--- src/rtl/fifo_drain_tx.sv ---
// Drains a synchronous FIFO with one-cycle read latency onto a valid/ready stream.
// A small ring buffer absorbs the read latency so the stream sustains one beat per cycle.
module fifo_drain_tx #(
   parameter int unsigned width = 32,
   parameter int unsigned depth = 2
) (
   input  logic             clk_i,
   input  logic             rst_i,
   input  logic             enable_i,
   input  logic             fifo_empty_i,
   output logic             fifo_read_o,
   input  logic [width-1:0] fifo_data_i,
   output logic             valid_o,
   input  logic             ready_i,
   output logic [width-1:0] data_o,
   output logic [31:0]      xfer_cnt_o
);

   localparam int unsigned ptr_w = (depth > 1) ? $clog2(depth) : 1;
   localparam int unsigned occ_w = $clog2(depth + 2);

   logic [occ_w-1:0] occ_q, occ_d, occ_after;
   logic             inflight_q;
   logic [ptr_w-1:0] rd_ptr_q, rd_ptr_d;
   logic [ptr_w-1:0] wr_ptr_q, wr_ptr_d;
   logic [31:0]      cnt_q, cnt_d;
   logic             pop;
   logic [width-1:0] buf_q [depth];

   function automatic logic [ptr_w-1:0] ptr_inc(input logic [ptr_w-1:0] p);
      return (p == ptr_w'(depth - 1)) ? '0 : p + ptr_w'(1);
   endfunction

   assign valid_o    = (occ_q != '0);
   assign data_o     = valid_o ? buf_q[rd_ptr_q] : '0;
   assign xfer_cnt_o = cnt_q;

   // Next-state: a read is issued only if the returning entry is guaranteed a free slot.
   always_comb begin
      pop         = 1'b0;
      occ_after   = occ_q;
      occ_d       = occ_q;
      rd_ptr_d    = rd_ptr_q;
      wr_ptr_d    = wr_ptr_q;
      cnt_d       = cnt_q;
      fifo_read_o = 1'b0;

      pop         = valid_o & ready_i;
      occ_after   = occ_q + occ_w'(inflight_q) - occ_w'(pop);
      fifo_read_o = rst_i & enable_i & ~fifo_empty_i & (occ_after < occ_w'(depth));
      occ_d       = occ_after;
      if (inflight_q) wr_ptr_d = ptr_inc(wr_ptr_q);
      if (pop) begin
         rd_ptr_d = ptr_inc(rd_ptr_q);
         cnt_d    = cnt_q + 32'd1;
      end
   end

   always_ff @(posedge clk_i or negedge rst_i) begin
      if (!rst_i) begin
         occ_q      <= '0;
         inflight_q <= 1'b0;
         rd_ptr_q   <= '0;
         wr_ptr_q   <= '0;
         cnt_q      <= '0;
      end else begin
         occ_q      <= occ_d;
         inflight_q <= fifo_read_o;
         rd_ptr_q   <= rd_ptr_d;
         wr_ptr_q   <= wr_ptr_d;
         cnt_q      <= cnt_d;
      end
   end

   // Buffer storage needs no reset; occupancy alone qualifies its contents.
   always_ff @(posedge clk_i) begin
      if (inflight_q) buf_q[wr_ptr_q] <= fifo_data_i;
   end

endmodule

--- config.mk ---
export PLATFORM = asap7
export DESIGN_NAME = fifo_drain_tx
export DESIGN_NICKNAME = d
export VERILOG_FILES = /design/src/rtl/fifo_drain_tx.sv
export SDC_FILE = /design/constraint.sdc
export NUM_CORES = 1
export LEC_CHECK = 0
export BUFFER_PORTS_ARGS = -buffer_cell BUFx2_ASAP7_75t_R
export CORE_MARGIN = 2
export CORE_UTILIZATION = 51
export CORNER = TC
export DETAILED_ROUTE_END_ITERATION = 10
export PLACE_DENSITY_LB_ADDON = 0.2
export SLEW_MARGIN = 30
export SYNTH_ARGS = -nofsm -noshare
export SYNTH_HDL_FRONTEND = slang
export SYNTH_SLANG_ARGS = --single-unit
--- constraint.sdc ---
# times in ps, capacitances in fF
create_clock -name clk_i -period 240 [get_ports clk_i]
set_input_delay 12 -clock clk_i [delete_from_list [all_inputs] [get_ports clk_i]]
set_output_delay 12 -clock clk_i [all_outputs]
set_load 10 [all_outputs]
After elaboration in Yosys (flattened, before gate mapping)
Memory sizes are Yosys's and may differ from the RTL's.
Cells that the tools add are included.
Cells by class
  reduce and logical (&&, ||, !) cells: 1
  bitwise gates (word level): 5
  $lt $le $gt $ge: 1
  multiplexer cells: 5
  add/subtract/negate cells: 5
Operators with widths (count)
  adder 32 x 1 -> 32 bit, second input constant: 1
  two-way mux 32 bit: 1
  AND 1 bit: 4
  two-way mux 1 bit: 4
  adder 1 bit, second input constant: 2
  adder 2 x 1 -> 2 bit: 1
  < comparator 2 bit, second input constant: 1
  nonzero test 2 bit: 1
  subtractor 2 x 1 -> 2 bit: 1
  inverter 1 bit: 1
Word-level totals
  bits in registers: 37
  memories kept: 1
  RAM bits: 64
Memory list
  buf_q: depth 2, width 32, rd ports 1, clocked after memory_dff 0, wr ports 1, line 28  | logic [width-1:0] buf_q [depth];

Longest topological paths before layout
Gate-level depths: netlist of the first run.
  word-level depth: 5
  mapped depth: 7

Least setup slack after synthesis of the first run
Ideal clock, no wire load.
  path kind: reg-to-reg
  from: reg cnt_q[4] (netlist: xfer_cnt_o[4])
  to: reg cnt_q[27] (netlist: xfer_cnt_o[27])
  required time: 213.9 ps
  library setup time: 26.1 ps
  clock period less this slack: 278.2 ps
  cell stages (with the launch flop): 7
  path slack: -38.2 ps
  arrival time: 252.1 ps
  cell sequence: DFFASRHQNx1 -> OR5x1 -> OR4x1 -> BUFx6f -> BUFx12f -> OR3x1 -> XNOR2x1
On the way
  cells in the longest elaborated chain, start to end: 1
Ends and longest elaborated chain
  start, declared: line 26  | logic [31:0] cnt_q, cnt_d;
  start signal, assigned: line 71  | cnt_q <= cnt_d;
  adder 32 x 1 -> 32 bit: line 55  | cnt_d = cnt_q + 32'd1;
No other way between the ends.
A chain may end at the register's enable or synchronous reset.

Final worst setup path of the first run
  from: reg occ_q[0]
  to: out fifo_read_o
On the way
  cells in the longest elaborated chain, start to end: 5
Ends and longest elaborated chain
  start, declared: line 22  | logic [occ_w-1:0] occ_q, occ_d, occ_after;
  start signal, assigned: line 61  | occ_q <= '0;
  start signal, assigned: line 67  | occ_q <= occ_d;
  parallel branches: the longest is 2 deep, another holds adder 2 x 1 -> 2 bit
  subtractor 2 x 1 -> 2 bit (*): line 49  | occ_after = occ_q + occ_w'(inflight_q) - occ_w'(pop);
  < comparator 2 bit (*): line 50  | fifo_read_o = rst_i & enable_i & ~fifo_empty_i & (occ_after < occ_w'(depth));
  AND 1 bit (*): line 50
  end, declared: line 11  | output logic fifo_read_o,
Mark *: on every way between the ends.

==> impl_metrics.env, run 1 <==
export IMPL_wl_mm=1.749
export IMPL_grt_pass1_vias=5462
export IMPL_cts_sinks=101
export IMPL_worstPathArrival_ps=272
export IMPL_worstMarginPinSlew_ps=114.9
export IMPL_fillers=580
export IMPL_switching_power_uw=1369
export IMPL_ys_types=25
export IMPL_power_frac_clock_pct=8.6
export IMPL_pre_cts_ws_ps=-28.80
export IMPL_final_common_cell="BUFx2"
export IMPL_core_area_um2=130.4
export IMPL_drc=0
export IMPL_drv_cap=0
export IMPL_wl_m4_um=153
export IMPL_die_area_um2=242.5
export IMPL_io_buffers=102
export IMPL_yosysWarnings=1
export IMPL_fin_nets=867
export IMPL_rrSetupSlack_ps=-35
export IMPL_drtPass1Iterations=4
export IMPL_required_ps=228
export IMPL_internal_power_uw=1914
export IMPL_grt_max_degree=38
export IMPL_setup_ws_ps=-44.01
export IMPL_clk_pin_slew_ps=30
export IMPL_dp_cells=736
export IMPL_cts_root_buf="BUFx4"
export IMPL_failed_checks="negative setup slack"
export IMPL_p_sw_share_pct=41.70
export IMPL_rsz0062_at_grt="yes"
export IMPL_min_period_ps=284.0
export IMPL_multiInputGateArea_um2=31.39
export IMPL_rows=42
export IMPL_ir_drop_mv=16.67
export IMPL_drt_iter0_drc=107
export IMPL_maxSlewHeadroom_pct=64.11
export IMPL_synth_seq_area_share_pct=47.87
export IMPL_grt_overflow=0
export IMPL_clk_latency_ps=67
export IMPL_seq_area_um2=32.69
export IMPL_cp_end_kind="output pin"
export IMPL_netlist_instances=494
export IMPL_cts_tree="done"
export IMPL_vias=5671
export IMPL_setup_viol=63
export IMPL_drv_slew=0
export IMPL_pwr_share_comb_pct=61.5
export IMPL_routed_via_density=6.171
export IMPL_fin_hold_ws_ps=4.464
export IMPL_max_freq_ghz=3.521
export IMPL_finalCritPeriodShare_pct=118.3
export IMPL_n_antenna_cell=0
export IMPL_holdCritPathClass="in2reg"
export IMPL_m3_length_um=892
export IMPL_wl_m2_um=633
export IMPL_share_seq_of_total_power_pct=29.9
export IMPL_start_kind="flip-flop"
export IMPL_grt_pass1_wl_mm=2.644
export IMPL_final_util_pct=78.92
export IMPL_critical_path_peak_fanout=2
export IMPL_ys_ff_latch=101
export IMPL_mostFrequentLayoutCells="BUFx2 (197), AO21x1 (65), NOR2x1 (65), DFFHQNx1 (64), INVx1 (63)"
export IMPL_die_h_um=15.57
export IMPL_syn_area_per_cell_um2=0.1382
export IMPL_pin_count=103
export IMPL_cts_buffer_depth=2
export IMPL_hpwl_mm=1.023
export IMPL_fin_cells=919
export IMPL_worstSetupPathType="reg2out"
export IMPL_clock_skew_ps=4.859
export IMPL_area_growth_pct=50.73
export IMPL_p_leak_uw=0.09051
export IMPL_numCtsBuffers=9
export IMPL_die_width_um=15.57
export IMPL_outcome="complete, but fails checks"
export IMPL_htreeDepth=3
export IMPL_power_density_nw_per_um2=31900
export IMPL_gp_congestion=0.5686
export IMPL_syn_area_um2=68.29
export IMPL_hold_viol_final=0
export IMPL_wl_per_cell_um=1.903
export IMPL_ant_nets=0
export IMPL_start_util_pct=52.36
export IMPL_drive_gt1_share_pct=50.54
export IMPL_grt_use_total_pct=8.294
-- layer usage --
| layer | up-vias | track usage, % |
|---|---|---|
| M1 | 2233 | - |
| M3 | 317 | 17.65 |
| M7 | - | 0 |
| M5 | 2 | 2.682 |
| M6 | 0 | 0 |
| M4 | 74 | 2.596 |
| M2 | 3045 | 17.23 |
-- state kept, by name, indices dropped and copies added, names as in the netlist --
register	flops
inflight_q	1
buf_q	64
xfer_cnt_o	32
occ_q	2
rd_ptr_q	1
wr_ptr_q	1
-- power by group through the flow --
stage	Combinational (µW)	Clock [µW]	Sequential (µW)
floorplan	1200	0	995
global placement	1490	0	992
detailed placement	1500	0	996
CTS	1920	286	975
global route	2080	300	995
finish	2020	284	981
-- cell usage after synthesis --
| master | n | area [µm²] |
|---|---|---|
| INVx1 | 67 | 2.931 |
| OR5x1 | 9 | 1.050 |
| OR4x1 | 17 | 1.735 |
| OR3x1 | 15 | 1.312 |
| BUFx12f | 1 | 0.2624 |
| NOR3x1 | 3 | 0.4811 |
| OA21x2 | 1 | 0.1021 |
| BUFx6f | 1 | 0.1458 |
| NOR2x1 | 72 | 6.299 |
| NAND2x1 | 35 | 3.062 |
| OR2x2 | 5 | 0.4374 |
| OR4x2 | 2 | 0.2333 |
| XNOR2x2 | 27 | 4.330 |
| TIEHIx1 | 1 | 0.04374 |
| OAI21x1 | 2 | 0.2333 |
| AO21x1 | 65 | 5.686 |
| OA211x2 | 32 | 3.732 |
| DFFASRHQNx1 | 37 | 14.03 |
| XOR2x2 | 3 | 0.4811 |
| XNOR2x1 | 4 | 0.6998 |
| BUFx2 | 26 | 1.895 |
| AND2x2 | 3 | 0.2624 |
| DFFHQNx1 | 64 | 18.66 |
| OR3x2 | 1 | 0.1021 |
| AND3x1 | 1 | 0.08748 |
-- what timing repair did --
| item | in CTS | in global routing |
|---|---|---|
| hold buffers | 134 | 0 |
| gates cloned | 7 | 3 |
| gates resized for setup | 146 | 40 |
| pin swaps | 33 | 5 |
| setup buffers | 17 | 7 |
| endpoints found under the setup margin | 60 | 81 |
| endpoints found under the hold margin | 103 | 0 |
-- worst max-delay path: stages (launching register included) --
cell and delay (ps):
DFFASRHQNx1 72, BUFx3 27, OR4x1 37, AND3x4 30, NOR3x2 13, BUFx6f 24
-- metrics by stage --
step / area (µm²) / setup TNS [ps] / power, µW
3_5_place_dp: 82.30 / -487.7 / 2491
3_3_place_gp: 82.30 / -451.5 / 2478
6_report: 102.9 / -1989 / 3284
5_1_grt: 102.9 / -2372 / 3377
2_1_floorplan: 70.01 / -599.9 / 2193
4_1_cts: 100.4 / -1792 / 3176
-- cell families after synthesis --
logic type / Yosys count / share of synthesized area, %
simple gates: 163 / 22.05
flops: 101 / 47.87
other cells: 1 / 0.06405
xor+xnor: 34 / 8.070
compound gates: 100 / 14.28
buf+inv: 95 / 7.664
-- layout make-up --
class / count / area share, %
Tie cell: 37 / 1.572
Tap cell: 84 / 2.380
Sequential cell: 101 / 31.76
Multi-Input combinational cell: 297 / 30.50
Clock buffer: 14 / 1.516
Clock inverter: 2 / 0.1841
Inverter: 67 / 2.974
Timing Repair Buffer: 317 / 29.12
-- worst paths after layout --
kind | end | cells past startpoint | start
max | fifo_read_o | 5 | occ_q[0]$_DFF_PN0_
min | occ_q[1]$_DFF_PN0_ | 4 | ready_i
max reg2reg | xfer_cnt_o[31]$_DFFE_PN0P_ | 6 | occ_q[0]$_DFF_PN0_
min reg2reg | xfer_cnt_o[31]$_DFFE_PN0P_ | 2 | xfer_cnt_o[31]$_DFFE_PN0P_
max in group asynchronous | xfer_cnt_o[26]$_DFFE_PN0P_ | 4 | rst_i
min in group asynchronous | xfer_cnt_o[9]$_DFFE_PN0P_ | 4 | rst_i
Note: power is estimated with default switching activity, not from simulation.
==> run 2: changes to the inputs <==
Settings changed: PLACE_DENSITY from default to 0.84, PLACE_DENSITY_LB_ADDON 0.2 to default.
==> impl_metrics.env, run 2 (synthesized netlist as in run 1, its figures left out) <==
export IMPL_rrSetupSlack_ps=-44
export IMPL_cts_tree="done"
export IMPL_fin_nets=850
export IMPL_grt_pass1_wl_mm=2.843
export IMPL_worstMarginPinSlew_ps=116.1
export IMPL_holdCritPathClass="in2async"
export IMPL_die_h_um=15.57
export IMPL_max_freq_ghz=3.487
export IMPL_dp_cells=738
export IMPL_worstPathArrival_ps=275
export IMPL_cts_root_buf="BUFx4"
export IMPL_fin_cells=902
export IMPL_clock_skew_ps=5.056
export IMPL_drc=0
export IMPL_rows=42
export IMPL_required_ps=228
export IMPL_core_area_um2=130.4
export IMPL_min_period_ps=286.8
export IMPL_pin_count=103
export IMPL_pre_cts_ws_ps=-33.01
export IMPL_clk_pin_slew_ps=32
export IMPL_grt_use_total_pct=9.038
export IMPL_critical_path_peak_fanout=3
export IMPL_finalCritPeriodShare_pct=119.5
export IMPL_htreeDepth=3
export IMPL_wl_mm=1.926
export IMPL_clk_latency_ps=68
export IMPL_power_density_nw_per_um2=32340
export IMPL_die_area_um2=242.5
export IMPL_drive_gt1_share_pct=50.73
export IMPL_worstSetupPathType="reg2out"
export IMPL_r2r_end="xfer_cnt_o[21]$_DFFE_PN0P_"
export IMPL_timing_rr_start="xfer_cnt_o[7]$_DFFE_PN0P_"
export IMPL_p_total_uw=3386
export IMPL_final_common_cell="BUFx2"
export IMPL_wl_per_cell_um=2.135
export IMPL_p_leak_uw=0.09571
export IMPL_crit_chain="BUFx3 -> AO21x1 -> NAND2x1 -> AND3x4 -> NOR3x2 -> BUFx6f"
export IMPL_cp_end_kind="output pin"
export IMPL_rsz0062_at_grt="yes"
export IMPL_placed_area_um2=82.48
export IMPL_maxSlewHeadroom_pct=63.73
export IMPL_largest_reg_flops=64
export IMPL_slowest_delay_ps=70
export IMPL_grt_pass1_vias=5565
export IMPL_ant_nets=0
export IMPL_io_buffers=102
export IMPL_drv_cap=0
export IMPL_grt_max_degree=41
export IMPL_failed_checks="negative setup slack"
export IMPL_setup_viol=80
export IMPL_mostFrequentLayoutCells="BUFx2 (163), AO21x1 (65), DFFHQNx1 (64), BUFx6f (63), INVx1 (60)"
export IMPL_numCtsBuffers=9
export IMPL_drv_slew=0
export IMPL_rr_worst_depth=5
export IMPL_area_growth_pct=53.31
export IMPL_largest_register="buf_q"
export IMPL_multiInputGateArea_um2=31.80
export IMPL_routed_via_density=6.446
export IMPL_hold_viol_final=0
export IMPL_start_kind="flip-flop"
export IMPL_hpwl_mm=1.060
export IMPL_vias=5814
export IMPL_cts_buffer_depth=2
export IMPL_gp_congestion=0.5780
export IMPL_cts_sinks=101
export IMPL_outcome="complete, but fails checks"
export IMPL_final_area_um2=104.7
export IMPL_grt_overflow=0
export IMPL_cpMaxStageDelayCell="DFFASRHQNx1"
export IMPL_seq_area_um2=32.69
export IMPL_setup_ws_ps=-46.80
export IMPL_n_antenna_cell=0
export IMPL_fillers=433
export IMPL_start_util_pct=52.36
export IMPL_drtPass1Iterations=4
export IMPL_die_width_um=15.57
export IMPL_drt_iter0_drc=186
export IMPL_ir_drop_mv=16.30
export IMPL_final_util_pct=80.27
==> run 2: cell count changes in the layout (fill, tap and decap cells not counted), moves of 2 or more <==
cell     previous run  this run
NOR2x1             65        58
BUFx8               1         3
BUFx24              0         3
BUFx4f              3         1
BUFx16f             0         2
INVx1              63        60
BUFx2             197       163
BUFx6f             48        63
BUFx12f            12        10
NOR2x2              7        14
==> run 2: how the worst max path moves through the flow <==
stage                         startpoint                          to  slack, ps
2_1_floorplan  xfer_cnt_o[4]$_DFFE_PN0P_  xfer_cnt_o[27]$_DFFE_PN0P_        -38
3_3_place_gp   xfer_cnt_o[7]$_DFFE_PN0P_  xfer_cnt_o[28]$_DFFE_PN0P_        -30
3_5_place_dp   xfer_cnt_o[7]$_DFFE_PN0P_  xfer_cnt_o[28]$_DFFE_PN0P_        -33
4_1_cts               occ_q[1]$_DFF_PN0_                 fifo_read_o        -46
5_1_grt               occ_q[1]$_DFF_PN0_                 fifo_read_o        -58
6_report              occ_q[1]$_DFF_PN0_                 fifo_read_o        -47
==> run 2: area by class of cell <==
class	count	share of cell area, %
Sequential cell	101	31.22
Tie cell	37	1.546
Inverter	67	2.994
Timing Repair Buffer	300	28.62
Clock buffer	14	2.493
Tap cell	84	2.340
Multi-Input combinational cell	297	30.37
Clock inverter	2	0.4178
==> run 2: routing by layer <==
layer  vias up  GRT usage, %  wire (µm)
M1        2200             -          -
M2        3108         17.81        646
M3         428         19.98       1010
M4          78         2.790        193
M5           0         3.065         76
M6           0             0          0
M7           -             0          0
==> run 2: timing repair <==
action                     CTS  global route
hold endpoints to repair   103             0
hold buffers               105             0
gates resized for setup    177            51
setup endpoints to repair   63           114
setup buffers               24             8
pin swaps                   29            16
cloned                      10             5
==> run 2: report_power, final <==
group,switching (µW),total [µW],internal [µW]
Sequential,163,987,824
Clock,180,410,229
Combinational,1050,1990,938
Total,1390,3390,1990
==> run 2: worst max-delay path, delay by kind of cell (launching register included) <==
kind	cells	cell delay [ps]
buffers and inverters	2	53
DFF	1	70
and+or+nand+nor	3	58
AOI/OAI and AO/OA	1	24
==> run 2: metrics by stage <==
| stage | TNS (ps) | hold slack, ps |
|---|---|---|
| global placement | -363.9 | 28.36 |
| floorplan | -599.9 | -9.163 |
| detailed placement | -415.4 | 28.55 |
| finish | -2117 | 3.886 |
| global route | -2642 | 5.788 |
| CTS | -1871 | 7.153 |
==> run 3: changes to the inputs <==
Settings changed: CORE_UTILIZATION 51 to 52, CTS_BUF_LIST from default to BUFx8_ASAP7_75t_R, PLACE_DENSITY 0.84 to 0.86.
==> impl_metrics.env, run 3 (synthesized netlist as in run 1, its figures left out) <==
export IMPL_worstMarginPinSlew_ps=126.8
export IMPL_core_area_um2=126.1
export IMPL_area_growth_pct=40.99
export IMPL_setup_viol=62
export IMPL_final_util_pct=76.34
export IMPL_ant_nets=0
export IMPL_timing_rr_start="xfer_cnt_o[3]$_DFFE_PN0P_"
export IMPL_power_density_nw_per_um2=33290
export IMPL_worstPathArrival_ps=311
export IMPL_seq_area_um2=32.69
export IMPL_drc=0
export IMPL_rows=41
export IMPL_drv_slew=0
export IMPL_vias=5432
export IMPL_final_common_cell="BUFx2"
export IMPL_wl_mm=1.746
export IMPL_switching_power_uw=1348
export IMPL_multiInputGateArea_um2=30.81
export IMPL_setup_ws_ps=-33.66
export IMPL_p_total_uw=3206
export IMPL_share_seq_of_total_power_pct=30.9
export IMPL_ir_drop_mv=15.67
export IMPL_finalCritPeriodShare_pct=114.0
export IMPL_mostFrequentLayoutCells="BUFx2 (135), NOR2x1 (72), INVx1 (70), AO21x1 (65), DFFHQNx1 (64)"
export IMPL_maxSlewHeadroom_pct=60.39
export IMPL_cp_end_kind="flip-flop"
export IMPL_internal_power_uw=1858
export IMPL_start_kind="flip-flop"
export IMPL_routed_via_density=6.413
export IMPL_p_sw_share_pct=42.05
export IMPL_cp_common_cell="OR4x1"
export IMPL_grt_max_degree=38
export IMPL_clk_latency_ps=55
export IMPL_cts_sinks=101
export IMPL_slowest_delay_ps=61
export IMPL_worstSetupPathType="reg2reg"
export IMPL_required_ps=277
export IMPL_r2r_end="xfer_cnt_o[25]$_DFFE_PN0P_"
export IMPL_rsz0062_at_grt="yes"
export IMPL_fillers=512
export IMPL_fin_nets=797
export IMPL_hpwl_mm=1.045
export IMPL_crit_start="xfer_cnt_o[3]$_DFFE_PN0P_"
export IMPL_grt_pass1_vias=5105
export IMPL_pwr_share_comb_pct=59.5
export IMPL_min_period_ps=273.7
export IMPL_clk_pin_slew_ps=18
export IMPL_die_width_um=15.46
export IMPL_grt_use_total_pct=8.460
export IMPL_crit_path_end="xfer_cnt_o[25]$_DFFE_PN0P_"
export IMPL_wl_per_cell_um=2.061
export IMPL_drive_gt1_share_pct=44.31
export IMPL_grt_overflow=0
export IMPL_die_h_um=15.46
export IMPL_clock_skew_ps=3.648
export IMPL_critical_path_peak_fanout=12
export IMPL_power_frac_clock_pct=9.6
export IMPL_final_area_um2=96.29
export IMPL_largest_register="buf_q"
export IMPL_cts_buffer_depth=2
export IMPL_pin_count=103
export IMPL_drtPass1Iterations=4
export IMPL_die_area_um2=239.0
export IMPL_cts_root_buf="BUFx8"
export IMPL_io_buffers=102
export IMPL_cts_tree="done"
export IMPL_grt_pass1_wl_mm=2.632
export IMPL_rr_worst_depth=5
export IMPL_cpMaxStageDelayCell="DFFASRHQNx1"
export IMPL_holdCritPathClass="in2async"
export IMPL_gp_congestion=0.5661
export IMPL_rrSetupSlack_ps=-34
export IMPL_failed_checks="negative setup slack"
export IMPL_crit_chain="OR5x1 -> OR4x1 -> BUFx6f -> OR4x1 -> XNOR2x2"
export IMPL_p_leak_uw=0.08174
export IMPL_max_freq_ghz=3.654
export IMPL_outcome="complete, but fails checks"
export IMPL_drv_cap=0
export IMPL_start_util_pct=54.14
export IMPL_drt_iter0_drc=195
export IMPL_numCtsBuffers=9
export IMPL_n_antenna_cell=0
export IMPL_placed_area_um2=82.36
export IMPL_largest_reg_flops=64
export IMPL_htreeDepth=3
export IMPL_hold_viol_final=0
run 3: cell type report:
class | instances | area share (%)
Tap cell | 82 | 2.483
Clock buffer | 10 | 1.817
Inverter | 67 | 3.119
Tie cell | 37 | 1.681
Timing Repair Buffer | 247 | 24.64
Sequential cell | 101 | 33.95
Multi-Input combinational cell | 297 | 32.00
Clock inverter | 6 | 0.3180
run 3: worst min-delay path by stage:
stage,slack (ps),cells past startpoint,from,endpoint
2_1_floorplan,-9,0,rst_i,inflight_q$_DFF_PN0_
4_1_cts,4,4,enable_i,inflight_q$_DFF_PN0_
3_3_place_gp,28,2,fifo_empty_i,inflight_q$_DFF_PN0_
5_1_grt,8,3,rst_i,xfer_cnt_o[13]$_DFFE_PN0P_
6_report,1,3,rst_i,xfer_cnt_o[9]$_DFFE_PN0P_
3_5_place_dp,29,2,fifo_empty_i,inflight_q$_DFF_PN0_
run 3: what timing repair did:
| item | CTS | global route |
|---|---|---|
| setup buffers | 11 | 6 |
| hold endpoints to repair | 103 | 0 |
| pin swaps | 17 | 18 |
| gates cloned | 6 | 4 |
| setup endpoints to repair | 59 | 62 |
| resized for setup | 132 | 22 |
| hold buffers | 68 | 0 |
run 3: worst max-delay path, delay by kind of cell (launching register included):
| family | cells | cell delay, ps |
|---|---|---|
| simple gates | 3 | 138 |
| xor+xnor | 1 | 29 |
| flops | 1 | 61 |
| buf+inv | 1 | 25 |
run 3: through the flow:
stage	hold WS [ps]	TNS [ps]	cells	setup WS, ps
global route	7.636	-1753	847	-42.96
CTS	3.720	-1180	837	-28.65
floorplan	-9.163	-599.9	530	-37.97
finish	1.390	-1362	847	-33.66
global placement	28.48	-385.0	736	-24.12
detailed placement	28.86	-458.6	736	-27.59
run 3: layer usage:
layer | wire [µm] | vias to the layer above | share of wire (%) | global-route usage, %
M7 | 0 | - | 0 | 0
M6 | 0 | 0 | 0 | 0
M5 | 67 | 0 | 3.8 | 2.888
M4 | 194 | 67 | 11 | 2.927
M3 | 909 | 412 | 52 | 18.08
M2 | 574 | 2856 | 33 | 17.23
M1 | - | 2097 | - | -
run 3: power by group through the flow:
stage | registers (µW) | clock network (µW) | logic, µW
floorplan | 995 | 0 | 1200
global placement | 991 | 0 | 1490
detailed placement | 997 | 0 | 1500
CTS | 982 | 308 | 1820
global route | 1000 | 324 | 1970
finish | 990 | 308 | 1910
